## config.mk

```make
export PLATFORM = ihp-sg13g2
export DESIGN_NAME = sha_block_loader
export DESIGN_NICKNAME = d
export VERILOG_FILES = /design/src/rtl/sha_block_loader.sv
export SDC_FILE = /design/constraint.sdc
export NUM_CORES = 1
export LEC_CHECK = 0
export BUFFER_PORTS_ARGS = -buffer_cell sg13g2_buf_1
export CORE_ASPECT_RATIO = 0.8
export CORE_MARGIN = 22
export CORE_UTILIZATION = 55
export CTS_CLUSTER_SIZE = 4
export DETAILED_ROUTE_END_ITERATION = 8
export PLACE_DENSITY_LB_ADDON = 0.3
export SLEW_MARGIN = 10
export SYNTH_ARGS = -nofsm -noshare
export SYNTH_HDL_FRONTEND = slang
export SYNTH_SLANG_ARGS = --single-unit
export TNS_END_PERCENT = 1
```

## constraint.sdc

```tcl
create_clock -name clk_in -period 6.7 [get_ports clk_in]
set_clock_uncertainty 0.15 [all_clocks]
set_input_delay 0.335 -clock clk_in [delete_from_list [all_inputs] [get_ports clk_in]]
set_output_delay 0.335 -clock clk_in [all_outputs]
set_load 0.01 [all_outputs]
```

## src/rtl/sha_block_loader.sv

```systemverilog
`default_nettype none
// ============================================================================
// Module   : sha_block_loader
// Brief    : Streams one pre-padded 512-bit block into a memory-mapped SHA-256
//            core, starts it, waits for done and returns the 256-bit digest.
//            Optional WAIT timeout: define SHA_LOADER_TIMEOUT_EN.
// Revision : 1.0 - initial release
// ============================================================================
module sha_block_loader (
    input  logic         clk_in,
    input  logic         rst_in,
    input  logic         first_in,
    input  logic         w_valid,
    input  logic [31:0]  w_data,
    output logic         w_ready,
    output logic [31:0]  core_a,
    output logic [31:0]  core_d,
    input  logic [31:0]  core_dout,
    input  logic [31:0]  core_status,
    output logic         dig_valid,
    output logic [255:0] dig_data,
    input  logic         dig_ready,
    output logic         busy,
    output logic         err
);
    localparam logic [31:0] c_addr_init0 = 32'h2000_0000;
    localparam logic [31:0] c_addr_init1 = 32'h4000_0000;
    localparam logic [31:0] c_addr_start = 32'h8000_0000;
    localparam logic [31:0] c_addr_h0    = 32'h0000_0010;

    typedef enum logic [2:0] {
        S_IDLE  = 3'd0,
        S_INIT  = 3'd1,
        S_LOAD  = 3'd2,
        S_WRITE = 3'd3,
        S_START = 3'd4,
        S_WAIT  = 3'd5,
        S_READ  = 3'd6,
        S_OUT   = 3'd7
    } state_t;

    state_t            r_state;
    logic [3:0]        r_idx;
    logic [5:0]        r_step;
    logic [31:0]       r_words [16];
    logic              r_w_ready;
    logic [31:0]       r_core_a;
    logic [31:0]       r_core_d;
    logic              r_dig_valid;
    logic [0:7][31:0]  r_h;

    logic w_accept;
    logic w_wait_exit;
    logic w_unused_status;

    assign w_accept        = w_valid & r_w_ready;
    assign w_unused_status = ^core_status[31:1];

`ifdef SHA_LOADER_TIMEOUT_EN
    localparam logic [15:0] c_tmo_last = 16'd4095;
    logic [15:0] r_tmo;
    logic        r_abort;
    logic        r_err;
    assign w_wait_exit = core_status[0] & ~r_abort;
    assign err         = r_err;
`else
    assign w_wait_exit = core_status[0];
    assign err         = 1'b0;
`endif

    // Word buffer is pure datapath; w_ready is low whenever reset is active.
    always_ff @(posedge clk_in) begin
        if (w_accept) begin
            r_words[r_idx] <= w_data;
        end
    end

    always_ff @(posedge clk_in or posedge rst_in) begin
        if (rst_in) begin
            r_state     <= S_IDLE;
            r_idx       <= 4'd0;
            r_step      <= 6'd0;
            r_w_ready   <= 1'b0;
            r_core_a    <= 32'd0;
            r_core_d    <= 32'd0;
            r_dig_valid <= 1'b0;
            r_h         <= '0;
`ifdef SHA_LOADER_TIMEOUT_EN
            r_tmo       <= 16'd0;
            r_abort     <= 1'b0;
            r_err       <= 1'b0;
`endif
        end else begin
            case (r_state)
                S_IDLE: begin
                    r_w_ready <= 1'b1;
                    r_core_a  <= 32'd0;
                    r_core_d  <= 32'd0;
                    if (w_accept) begin
                        r_idx  <= 4'd1;
                        r_step <= 6'd0;
                        if (first_in) begin
                            r_state   <= S_INIT;
                            r_w_ready <= 1'b0;
                            r_core_a  <= c_addr_init0;
                        end else begin
                            r_state <= S_LOAD;
                        end
                    end
                end
                S_INIT: begin
                    r_step <= r_step + 6'd1;
                    if (r_step[1:0] == 2'd1) begin
                        r_core_a <= c_addr_init1;
                    end else if (r_step[1:0] == 2'd3) begin
                        r_state   <= S_LOAD;
                        r_core_a  <= 32'd0;
                        r_w_ready <= 1'b1;
                    end
                end
                S_LOAD: begin
                    // Index saturates at 15 so a 17th word can never be taken.
                    if (w_accept) begin
                        if (r_idx == 4'd15) begin
                            r_state   <= S_WRITE;
                            r_w_ready <= 1'b0;
                            r_step    <= 6'd0;
                            r_core_a  <= 32'd0;
                        end else begin
                            r_idx <= r_idx + 4'd1;
                        end
                    end
                end
                S_WRITE: begin
                    // step[5:2] is the word number, step[1] selects address/data half.
                    r_step <= r_step + 6'd1;
                    case (r_step[1:0])
                        2'd1: r_core_d <= r_words[r_step[5:2]];
                        2'd3: begin
                            if (r_step[5:2] == 4'd15) begin
                                r_state  <= S_START;
                                r_core_a <= c_addr_start;
                            end else begin
                                r_core_a <= {28'd0, r_step[5:2] + 4'd1};
                            end
                        end
                        default: ;
                    endcase
                end
                S_START: begin
                    r_state <= S_WAIT;
                    r_step  <= 6'd0;
`ifdef SHA_LOADER_TIMEOUT_EN
                    r_tmo   <= 16'd0;
`endif
                end
                S_WAIT: begin
                    if (w_wait_exit) begin
                        r_state  <= S_READ;
                        r_step   <= 6'd0;
                        r_core_a <= c_addr_h0;
                    end
`ifdef SHA_LOADER_TIMEOUT_EN
                    else if (r_abort) begin
                        r_step <= r_step + 6'd1;
                        if (r_step[0]) begin
                            r_state   <= S_IDLE;
                            r_abort   <= 1'b0;
                            r_idx     <= 4'd0;
                            r_core_a  <= 32'd0;
                            r_core_d  <= 32'd0;
                            r_w_ready <= 1'b1;
                        end
                    end else if (r_tmo == c_tmo_last) begin
                        r_err    <= 1'b1;
                        r_abort  <= 1'b1;
                        r_step   <= 6'd0;
                        r_core_a <= c_addr_init0;
                    end else begin
                        r_tmo <= r_tmo + 16'd1;
                    end
`endif
                end
                S_READ: begin
                    // The core's read data is valid on the second cycle of each address.
                    r_step <= r_step + 6'd1;
                    if (r_step[0]) begin
                        r_h[r_step[3:1]] <= core_dout;
                        if (r_step[3:1] == 3'd7) begin
                            r_state     <= S_OUT;
                            r_dig_valid <= 1'b1;
                            r_core_a    <= 32'd0;
                        end else begin
                            r_core_a <= c_addr_h0 + {29'd0, r_step[3:1] + 3'd1};
                        end
                    end
                end
                S_OUT: begin
                    if (dig_ready) begin
                        r_state     <= S_IDLE;
                        r_dig_valid <= 1'b0;
                        r_idx       <= 4'd0;
                        r_w_ready   <= 1'b1;
                        r_core_a    <= 32'd0;
                        r_core_d    <= 32'd0;
                    end
                end
                default: r_state <= S_IDLE;
            endcase
        end
    end

    assign w_ready   = r_w_ready;
    assign core_a    = r_core_a;
    assign core_d    = r_core_d;
    assign dig_valid = r_dig_valid;
    assign dig_data  = r_h;
    assign busy      = (r_state != S_IDLE);

endmodule
`default_nettype wire

```

==> flow_results.org, run 1 <==
** Die
- The flow inserted 0 tap cells.
- The core region is 121,300 µm².
- The die is 435.6 µm wide.
- Measured along the y axis, the die boundary spans 357.3 µm.
- Row generation in the floorplan step produced 82 rows.
- The initial utilization of the core area, before any placement, comes to 55.65%.
- The die covers 155,600 µm².
- For this design the top-level I/O count stands at 425.

** Outcome
- The checks that failed: fanout limit.
- The run finished, with violations left.

** Critical path
- Of all nets on the critical path, the largest fanout is 8.
- Required time worst endpoint :: 6830 ps
- Dominant delay contributor by cell family on the critical path :: simple AND/OR/NAND/NOR gates
- The worst setup path is captured at a flop.
- Critical-path cell list :: nand2_1 -> nor4_1 -> buf_2 -> buf_1 -> mux2_1
- Cell with the largest stage delay on the worst path :: sg13g2_nor4_1
- Longest individual stage delay on the worst path :: 1330 ps
- Classification of the worst setup path :: flop to flop
- Sum of buffers and inverters on the critical path :: 2
- For the worst setup path, the data arrival time is 3170 ps.
- STA classifies the critical path startpoint as a flop.

** Clock network
- In this run the clock root is driven by a sg13g2_buf_16.
- Counting the buffers created by CTS gives 255.
- Sink count of the clock tree :: 823
- Counting along the longest clock path gives a buffer depth of 4.
- Post-CTS Setup Bufs :: 0
- Clk slew on worst S/H paths :: 20 ps
- For the worst-skew pair, the clock arrives at the later sink with an insertion delay of 420 ps.
- Hold buffer count at CTS :: 37
- CTS tree :: done
- CTS built an H-tree with a depth of 5.
- After clock tree synthesis, the repair step resized 0 gates.

** Drt
- After detailed routing, the wire length on Metal2 is 78,210 µm.
- The first detailed-routing pass took 6 iterations.
- Starting DRT DRC Count :: 1,285
- Using the TritonRoute via totals, the vias-per-cell ratio works out to 6.337.
- Routed wire length on Metal3 :: 69,650 µm
- DR DRC count :: 0
- Vias after detailed routing :: 24,923
- Wire length after detailed routing :: 151,700 µm
- Total length of routed Metal4 wires :: 3794 µm
- In this run the remaining antenna-violating nets after routing total 0.
- Dividing the detail-routed wire length by the instance count gives 38.57 µm.

** Global route
- Pin count of the biggest net entering global routing :: 17
- Vias in the first global route :: 26,501
- Antenna violations before repair :: 0
- Wire length of the first global-routing pass :: 220,800 µm
- Global routing used 12.31% of the available tracks.
- Total congestion overflow :: 0

** Power and ir drop
- Leakage power total :: 3038 nW
- The worst-case IR drop observed on VDD is 8976 µV.
- Power comes to 0.01940 W.
- Pwr/cell area :: 227.1 nW/µm²

** Synthesis
- Cell count after synthesis :: 2,722
- Sequential elements use 59.75% of the synthesized area.
- Largest family of logic cells by synthesized area :: multiplexers
- Yosys cell types :: 36
- In this run the mean area of a mapped cell was 24.79 µm².
- Summing the areas of all compound-gate instances in the mapped netlist gives 3.822% of the synthesized area.
- The synthesized netlist occupies a cell area of 67,470 µm².
- The synthesized netlist devotes 0.02151% of its cell area to XOR and XNOR gates.
- For this run, the number of Yosys warnings is 1.
- The synthesized design contains 823 register bits.
- Mux contribution to synthesized area :: 25.27%
- Basic-gate share of the synthesized area counting and, or, nand and nor cells :: 5.107%

** Timing
- Setup repair after global routing missed its margin :: no
- The count of pins over their slew limit is 0.
- Accumulated negative setup slack :: 0 ps
- Number of failing setup endpoints in the final timing report :: 0
- The worst pin sits at a relative slew slack of 32.91%.
- Least-Margin Pin Slew :: 1682 ps
- Derived from the worst setup path, the maximum achievable clock frequency is 328.5 MHz.
- The max-fanout violation count was 1.
- Number of endpoints with negative hold slack in the final report :: 0
- Minimum clock period :: 3044 ps
- The worst path uses 45.43% of the clock period.

** Job
- Reported max-cap violation count :: 0

** Place
- Number of input and output port buffers inserted :: 368
- Once placement completed, the tool counted placed cells totaling 3,620.
- Detailed placement finished with a half-perimeter wire length of 109,700 µm.
- Final weighted congestion of routability-driven global placement :: 0.5594

** Cells and area
- In the final design database the tool counted 4,021 nets.
- The area growth from synthesis to layout is 26.58%.
- Antenna diode instance count :: 0
- Final non-filler cell total :: 3,933
- Fraction of layout instances using a drive strength above 1 :: 7.221%

** Worst hold path
- Hold/Removal Path Class :: input port to flop
## final timing paths
kind | to | depth (start not counted) | start | slack (ps)
worst min register to register | r_words[12][13] | 2 | r_words[12][13] | 160
worst min-delay path | dig_valid | 4 | dig_ready | 90
worst max register to register | r_words[4][6] | 5 | w_ready | 3660
max in group asynchronous | core_d[12] | 9 | rst_in | 4600
min in group asynchronous | dig_data[79] | 2 | rst_in | 200
worst max-delay path | r_words[4][6] | 5 | w_ready | 3660
## cell usage in the layout, fill, tap and decap left out
cell,netlist,routed
sg13g2_a21o_1,2,2
sg13g2_a21oi_1,65,65
sg13g2_a21oi_2,1,1
sg13g2_a221oi_1,13,13
sg13g2_a22oi_1,36,36
sg13g2_and2_1,20,20
sg13g2_and3_1,3,3
sg13g2_and4_1,1,1
sg13g2_buf_1,147,696
sg13g2_buf_16,14,269
sg13g2_buf_2,96,1
sg13g2_dfrbpq_1,823,823
sg13g2_dlygate4sd3_1,0,43
sg13g2_inv_1,24,25
sg13g2_mux2_1,816,816
sg13g2_mux4_1,59,59
sg13g2_nand2_1,76,76
sg13g2_nand2_2,7,7
sg13g2_nand2b_1,71,71
sg13g2_nand3_1,50,50
sg13g2_nand3b_1,8,8
sg13g2_nand4_1,18,18
sg13g2_nor2_1,90,90
sg13g2_nor2_2,3,3
sg13g2_nor2b_1,4,4
sg13g2_nor3_1,18,18
sg13g2_nor4_1,11,11
sg13g2_nor4_2,3,3
sg13g2_o21ai_1,151,151
sg13g2_or2_1,10,10
sg13g2_or3_1,1,1
sg13g2_or4_1,1,1
sg13g2_tiehi,1,512
sg13g2_tielo,1,25
sg13g2_xnor2_1,1,1
## state kept, by name (all words and copies together), names as in the netlist
| name | cells |
|---|---|
| r_step | 6 |
| r_idx | 4 |
| r_state | 3 |
| core_a | 8 |
| dig_data | 256 |
| w_ready | 1 |
| core_d | 32 |
| dig_valid | 1 |
| r_words | 512 |
## layer usage
layer   track usage, %  share of wire, %  up-vias
Metal1               -                 -    12192
Metal2           29.30                52    12130
Metal3           20.56                46      592
Metal4          0.2344               2.5        9
Metal5               0             0.026        -
## logic make-up (layout without fill, tap and decap cells)
group | Yosys count | count (layout)
compound gates | 268 | 268
xor+xnor | 1 | 1
simple gates | 395 | 395
flops | 823 | 823
mux | 875 | 875
buf+inv | 358 | 1034
other cells | 2 | 537
## worst register-to-register path, stage delays in order (launching register included)
cell and delay, ps:
sg13g2_dfrbpq_1 200, sg13g2_nand2_1 210, sg13g2_nor4_1 1330, sg13g2_buf_2 450, sg13g2_buf_1 330, sg13g2_mux2_1 250
## synthesized netlist by cell type
| master | n | area, µm² |
|---|---|---|
| sg13g2_tiehi | 1 | 7.258 |
| sg13g2_buf_1 | 147 | 1067 |
| sg13g2_nand3b_1 | 8 | 101.6 |
| sg13g2_buf_4 | 52 | 754.8 |
| sg13g2_nor3_1 | 18 | 163.3 |
| sg13g2_nor4_2 | 3 | 65.32 |
| sg13g2_o21ai_1 | 151 | 1370 |
| sg13g2_nand2b_1 | 71 | 644.1 |
| sg13g2_inv_1 | 24 | 130.6 |
| sg13g2_nand4_1 | 18 | 196.0 |
| sg13g2_buf_8 | 25 | 589.7 |
| sg13g2_buf_16 | 14 | 635.0 |
| sg13g2_or3_1 | 1 | 12.70 |
| sg13g2_nand2_1 | 76 | 551.6 |
| sg13g2_nor4_1 | 11 | 119.8 |
| sg13g2_a22oi_1 | 36 | 390.5 |
| sg13g2_mux4_1 | 59 | 2248 |
| sg13g2_nor2b_1 | 4 | 36.29 |
| sg13g2_and4_1 | 1 | 14.52 |
| sg13g2_dfrbpq_1 | 823 | 40320 |
| sg13g2_nor2_2 | 3 | 32.66 |
| sg13g2_nor2_1 | 90 | 653.2 |
| sg13g2_tielo | 1 | 7.258 |
| sg13g2_nand2_2 | 7 | 76.20 |
| sg13g2_a221oi_1 | 13 | 188.7 |
| sg13g2_mux2_1 | 816 | 14810 |
| sg13g2_a21o_1 | 2 | 25.40 |
| sg13g2_and3_1 | 3 | 38.10 |
| sg13g2_a21oi_1 | 65 | 589.7 |
| sg13g2_buf_2 | 96 | 870.9 |
| sg13g2_and2_1 | 20 | 181.4 |
| sg13g2_xnor2_1 | 1 | 14.52 |
| sg13g2_or4_1 | 1 | 14.52 |
| sg13g2_a21oi_2 | 1 | 14.52 |
| sg13g2_nand3_1 | 50 | 453.6 |
| sg13g2_or2_1 | 10 | 90.72 |
## final cells by class
| type | count | area, µm² |
|---|---|---|
| flip-flops and latches | 823 | 40320 |
| repair buffers | 740 | 5763 |
| inverters | 24 | 130.6 |
| clock inverters | 1 | 5.443 |
| fillers | 4699 | 35850 |
| multi-input cells | 1539 | 23090 |
| clock buffers | 269 | 12200 |
| tie cells | 537 | 3897 |
## metrics by stage
stage | hold WS, ps | setup WS [ps] | utilization [%] | area (µm²)
after floorplan | 129.8 | 764.1 | - | 71360
after global placement | 145.2 | 3518 | 59.79 | 72500
after detailed placement | 152.8 | 3443 | 59.79 | 72500
after CTS | 1.427 | 3601 | 70.36 | 85310
after global routing | 11.75 | 3481 | 70.44 | 85410
final | 89.79 | 3656 | 70.44 | 85410
## power by group
group | switching [W] | internal, W
registers | 0.000489 | 0.00837
logic | 0.00135 | 0.00132
clock network | 0.00206 | 0.00581
Note: power is estimated with default switching activity, not from simulation.
==> inputs of run 2 (changes only) <==
==> constraint.sdc (replaced) <==
create_clock -name clk_in -period 2.95 [get_ports clk_in]
set_clock_uncertainty 0.15 [all_clocks]
set_input_delay 0.1475 -clock clk_in [delete_from_list [all_inputs] [get_ports clk_in]]
set_output_delay 0.1475 -clock clk_in [all_outputs]
set_load 0.01 [all_outputs]
==> run 2 against run 1 <==
The flow still finishes with violations (fanout limit). Worst hold slack better by 64 ps. Clock-buffer cell count unchanged. Clock power up 130%. Maximum frequency up 32%. Combinational power up 130%. Largest power group unchanged. Critical path depth unchanged. Highest routed layer unchanged. Cell area up 0.95%. First-iteration DRC count up 23%. Sequential power up 130%.
==> flow_results.org, run 2 (same netlist as run 1, synthesis figures left out) <==
** Outcome
- Run status :: finished with violations
- Failing checks :: fanout limit

** Timing
- Summed over all failing endpoints, the final setup total negative slack is 0 ps.
- The count of pins over their slew limit is 0.
- Least-Margin Pin Slew :: 840.1 ps
- Worst slew margin relative to its limit :: 66.49%
- In the finished design, the share of the clock period the worst path needs comes to 78.15%.
- Final worst-path setup slack :: 644.6 ps
- Number of max-fanout violations in the final report :: 1
- Hold is met by 154.0 ps.
- Static timing analysis puts the maximum clock frequency at 433.8 MHz.
- Number of endpoints with negative hold slack in the final report :: 0
- Setup repair after global routing left no endpoint under its margin.
- Setup violations remaining at the end of the flow were counted as 0.
- Minimum clock period :: 2305 ps

** Place
- Cells after DPL :: 3,654
- In this run the tool buffered the top-level ports with 368 buffer cells.
- Before CTS, the worst setup slack after placement is 748.7 ps.
- The wire-length estimate of the detail-placed layout is 111,500 µm.
- Final weighted congestion of routability-driven global placement :: 0.5520

** Drt
- Top layer used by detailed routing :: Metal5
- Metal2 routed wirelength after detailed routing :: 81,020 µm
- Dividing the detail-routed wire length by the instance count gives 38.98 µm.
- Routed wire length on Metal3 :: 69,660 µm
- Residual antenna-violating net count after detailed routing :: 0
- Before antenna repair, the detailed router went through 5 iterations.
- DR DRC count :: 0
- Total length of routed Metal4 wires :: 4915 µm
- Vias per cell :: 6.396
- After detailed routing, the total wire length is 155,700 µm.
- Vias after detailed routing :: 25,541
- Starting DRT DRC Count :: 1,582

** Critical path
- STA puts the critical path data required time at 3080 ps.
- Startpoint class of the critical path :: flop
- Logic depth of the worst register-to-register path :: 5
- The worst register-to-register path ends at r_words[10][28].
- Crit path max fanout :: 8
- For the worst setup path, the data arrival time is 2440 ps.
- Classification of the worst setup path :: flop to flop
- STA classifies the critical path endpoint as a flop.
- For flop-to-flop paths, the worst setup slack is 640 ps.
- Origin of the critical flop-to-flop path :: r_idx[1]

** Worst hold path
- WHS Endpoint :: dig_valid
- Hold/Removal Path Class :: flop to flop
- In this run the most critical hold path is launched from dig_valid.
- Worst Hold Path Cells :: 2

** Cells and area
- The post-route netlist has 8.064% of its cells at a drive strength greater than 1.
- Number of nets at the end of the flow :: 4,081
- The repair_antennas step left the layout with diodes totalling 0.
- The register with the most flip-flops in the layout has 512 of them.
- Final non-filler cell total :: 3,993
- Most frequent standard cell in the layout excluding fill and tap cells :: sg13g2_dfrbpq_1
- Register bank with the most flops :: r_words
- Summing all flip-flop and latch instances after layout gives 40,320 µm².
- The library cells used most frequently in the layout, excluding fill and tap cells, are 823 x sg13g2_dfrbpq_1, 816 x sg13g2_mux2_1, 693 x sg13g2_buf_1, 512 x sg13g2_tiehi, 269 x sg13g2_buf_16.
- Fillers :: 4,651
- Combined area of the multi-input logic cells :: 23,090 µm²
- Syn-to-layout area delta :: 27.78%

** Power and ir drop
- In this run the power density over the cells is 512.4 nW/µm².
- The design draws 0.04418 W.
- Leakage power total :: 3005 nW
- IR analysis of the VDD net gives a maximum drop of 11,880 µV.

** Die
- The initial utilization of the core area, before any placement, comes to 55.65%.
- Area of the die :: 155,600 µm²
- After floorplanning, the core was divided into 82 placement rows.
- Number of top-level design ports :: 425
- Die height :: 357.3 µm
- Die boundary width :: 435.6 µm
- The total area inside the core boundary comes to 121,300 µm².
- The flow inserted 0 tap cells.

** Clock network
- Clk slew on worst S/H paths :: 20 ps
- The later pin in the worst-skew pair is clocked with a latency of 420 ps.
- Sink count of the clock tree :: 823
- Root cell of the clock tree :: sg13g2_buf_16
- The number of gates resized after CTS was 0.
- CTS tree :: done
- Number of levels the H-tree was split into :: 5
- Number of CTS-inserted buffers :: 255
- In this run the deepest clock path goes through 4 buffers.

** Global route
- Wire length of the first global-routing pass :: 226,600 µm
- Summed over all layers, the global routing overflow is 0.
- Total routing resource utilization after global routing :: 12.65%
- The initial antenna violation count came to 0.
- Entering global routing, the biggest net connects 17 pins.
- Vias in the first global route :: 26,800

** Job
- The tool flagged a number of max-cap violations equal to 0.
-- run 2: cell types whose count changed in the layout (fill, tap and decap cells not counted), sizes merged --
cell	previous run	this run
buf	966	1000
dlygate4sd3	43	69
-- run 2: timing repair --
action                                 in CTS  in global routing
endpoints found under the hold margin     615                  0
hold buffers                               69                  0
setup buffers                               0                  0
-- run 2: stage by stage --
stage / utilization (%) / instance area, µm²
floorplan: - / 71360
global placement: 60.11 / 72880
detailed placement: 60.11 / 72880
CTS: 71.10 / 86220
global route: 71.10 / 86220
finish: 71.10 / 86220
-- run 2: how the worst max path moves through the flow --
stage,start,end,slack (ps),cells after the start
2_1_floorplan,rst_in,core_a[0],1090,1
3_3_place_gp,r_idx[1],r_words[10][9],800,5
3_5_place_dp,r_idx[1],r_words[10][30],750,5
4_1_cts,r_idx[1],r_words[10][27],700,5
5_1_grt,r_idx[1],r_words[10][27],520,5
6_report,r_idx[1],r_words[10][28],640,5
-- run 2: area by class of cell --
type / count / share of cell area, %
sequential: 823 / 46.76
multi-input combinational: 1539 / 26.79
clock buffer: 269 / 14.15
timing repair buffer: 800 / 7.616
tie: 537 / 4.520
inverter: 24 / 0.1578
clock inverter: 1 / 0.006313
-- run 2: metal layers --
metal	GRT usage, %	vias to the layer above
Metal5	0	-
Metal4	0.2425	15
Metal3	20.65	710
Metal2	30.74	12491
Metal1	-	12325
-- run 2: power by group --
group / internal, W / switching, W
registers: 0.0190 / 0.00112
clock network: 0.0132 / 0.00469
logic: 0.00305 / 0.00313
total: 0.0352 / 0.00893
-- run 2: worst max-delay path, cell delays in order (launching register included) --
cell	delay (ps)
sg13g2_dfrbpq_1	240
sg13g2_buf_1	170
sg13g2_nand3_1	210
sg13g2_nor2_1	670
sg13g2_buf_1	470
sg13g2_mux2_1	250
==> inputs of run 3 (changes only) <==
==> constraint.sdc (replaced) <==
create_clock -name clk_in -period 2.4 [get_ports clk_in]
set_clock_uncertainty 0.15 [all_clocks]
set_input_delay 0.12 -clock clk_in [delete_from_list [all_inputs] [get_ports clk_in]]
set_output_delay 0.12 -clock clk_in [all_outputs]
set_load 0.01 [all_outputs]
==> run 3 against run 2 <==
Combinational power is 24% higher. Critical path depth is 2 higher. The run still ends with fanout limit unresolved. Maximum frequency is 4.5% higher. Via count is 0.63% lower. Sequential power is 23% higher. Global-route usage is 0.062 points lower. Critical endpoint is now r_state[1]. Register-to-register slack worse by 450 ps.
==> flow_results.org, run 3 (same netlist as run 1, synthesis figures left out) <==
** Outcome
- Run status :: finished with violations
- The final reports fail on fanout limit.

** Timing
- The routed design could run at a clock period as short as 2205 ps.
- The number of hold violations in the final report was 0.
- F_max :: 453.5 MHz
- Dividing the final minimum period by the clock period gives 91.89%.
- Headroom to the max-slew limit came out at 70.48%.
- Max Transition Viols Final :: 0
- Setup repair after global routing missed its margin :: no
- The max-fanout violation count came to 1.
- At the pin with the least slew margin, the transition time is 740.1 ps.
- In the final timing run, aggregate negative setup slack is 0 ps.
- Number of failing setup endpoints in the final timing report :: 0

** Clock network
- Insertion delay of the later-clocked pin in the worst-skew pair :: 410 ps
- Largest buffer count on any clock path :: 4
- Post-CTS Setup Bufs :: 0
- Hold buffer count at CTS :: 70
- After clock tree synthesis, the clock-pin slew on the worst setup and hold paths is 20 ps.
- Number of levels the H-tree was split into :: 5
- The number of clock buffers added by TritonCTS is 255.
- The root buffer cell chosen for the clock tree is sg13g2_buf_16.
- Post-CTS repair changed the size of 0 cells.
- The clock net in this run drives a total of 823 sinks.
- CTS tree :: done

** Critical path
- Classification of the worst setup path :: flop to flop
- Crit path max fanout :: 8
- Crit path arrival time :: 2350 ps
- Startpoint class of the critical path :: flop
- Data on the critical path is required at its endpoint by 2550 ps.
- Critical path endpoint category :: flop

** Cells and area
- Antenna diode instance count :: 0
- Max FFs per register :: 512
- Fillers :: 4,596
- Register bank with the most flops :: r_words
- The final layout contains 4,106 nets.
- Most frequent cells in the layout :: 823 x sg13g2_dfrbpq_1, 816 x sg13g2_mux2_1, 687 x sg13g2_buf_1, 512 x sg13g2_tiehi, 269 x sg13g2_buf_16
- Of the cells placed in the final design, the portion with a size suffix greater than 1 is 8.761%.
- The finished layout holds 4,018 standard cells, fillers aside.
- Relative to the synthesized area, the layout overhead comes to 28.21%.
- The library cell used most frequently in the layout, excluding fill and tap cells, is sg13g2_dfrbpq_1.

** Global route
- The initial antenna violation count came to 0.
- In the global route stage, overall resource usage came out at 12.59%.
- Total congestion overflow :: 0
- Pin count of the biggest net entering global routing :: 17
- The first global-routing pass estimated 225,300 µm of wire.
- Vias in the first global route :: 26,834

** Worst hold path
- Hold/Removal Path Class :: input port to flop

** Die
- The die is 435.6 µm wide.
- In this run the vertical extent of the chip is 357.3 µm.
- Area of the die :: 155,600 µm²
- Starting density of the core :: 55.65%
- Tap insertion was completed with 0 tapcells.
- The floorplan has 82 rows.
- Core Region :: 121,300 µm²
- During I/O placement, the number of pins put on the boundary was 425.

** Drt
- Wire length after detailed routing :: 155,500 µm
- Detailed routing placed a total of 4068 µm of wire on Metal4.
- Average wire length per cell after detail routing :: 38.69 µm
- Residual antenna-violating net count after detailed routing :: 0
- For this run, the detailed router's first-pass iteration total came to 4.
- For this run, design rule violations remaining after detail routing come to 0.
- Metal2 routed wirelength after detailed routing :: 81,300 µm
- Routed wire length on Metal3 :: 69,620 µm
- Using the TritonRoute via totals, the vias-per-cell ratio works out to 6.316.
- For this block, the initial DRC count from the detailed router was 1,394.
- The routed layout has 25,379 vias.

** Place
- Detailed placement ended at an HPWL of 111,900 µm.
- The count of buffers added on input and output ports is 368.
- Cells after DPL :: 3,678
- Final weighted congestion of routability-driven global placement :: 0.5490

** Job
- Reported max-cap violation count :: 0

** Power and ir drop
- Dividing total power by cell area gives a power density of 628.5 nW/µm².
- Largest voltage drop on the vdd net :: 9292 µV
- Summed over all cells, the static leakage comes to 3000 nW.
## run 3: final timing paths
kind	startpoint	end	slack, ps	cells after the start
min in group asynchronous	rst_in	r_step[4]	350	4
max	r_step[0]	r_state[1]	190	7
max in group asynchronous	rst_in	dig_data[72]	1080	7
min reg2reg	dig_data[108]	dig_data[108]	160	1
max reg2reg	r_step[0]	r_state[1]	190	7
min	w_data[24]	r_words[4][24]	130	3
## run 3: layout make-up
cell class | instances | area (µm²) | area share (%)
tie | 537 | 3897 | 4.505
sequential | 823 | 40320 | 46.60
clock buffer | 269 | 12200 | 14.10
inverter | 24 | 136.1 | 0.1573
multi-input combinational | 1539 | 23090 | 26.69
timing repair buffer | 825 | 6858 | 7.928
clock inverter | 1 | 5.443 | 0.006292
## run 3: power by group
group / internal, W / total (W) / switching (W)
Combinational: 0.00382 / 0.00768 / 0.00386
Clock: 0.0162 / 0.0220 / 0.00576
Sequential: 0.0234 / 0.0247 / 0.00136
## run 3: critical path: stages (launching register included)
cell and delay [ps]:
sg13g2_dfrbpq_1 240, sg13g2_buf_1 160, sg13g2_and2_1 240, sg13g2_a22oi_1 110, sg13g2_a221oi_1 360, sg13g2_nand4_1 250
sg13g2_a221oi_1 180, sg13g2_dlygate4sd3_1 390
## run 3: per-stage QoR
step                      hold WS [ps]  area (µm²)  setup slack (ps)  power, W  utilization (%)
after floorplan                  125.2       71360             567.4   0.02969                -
after global placement           141.6       73160             385.7   0.03186            60.34
after detailed placement         146.7       73160             382.0   0.03217            60.34
after CTS                        61.81       86510             297.0   0.05428            71.35
after global routing             83.39       86510             126.2   0.05579            71.35
final                            126.2       86510             194.7   0.05437            71.35
## run 3: routing by layer
layer | GRT usage [%] | part of all wire, %
Metal5 | 0.1193 | 0.30
Metal3 | 20.43 | 45
Metal2 | 30.44 | 52
Metal4 | 0.3825 | 2.6
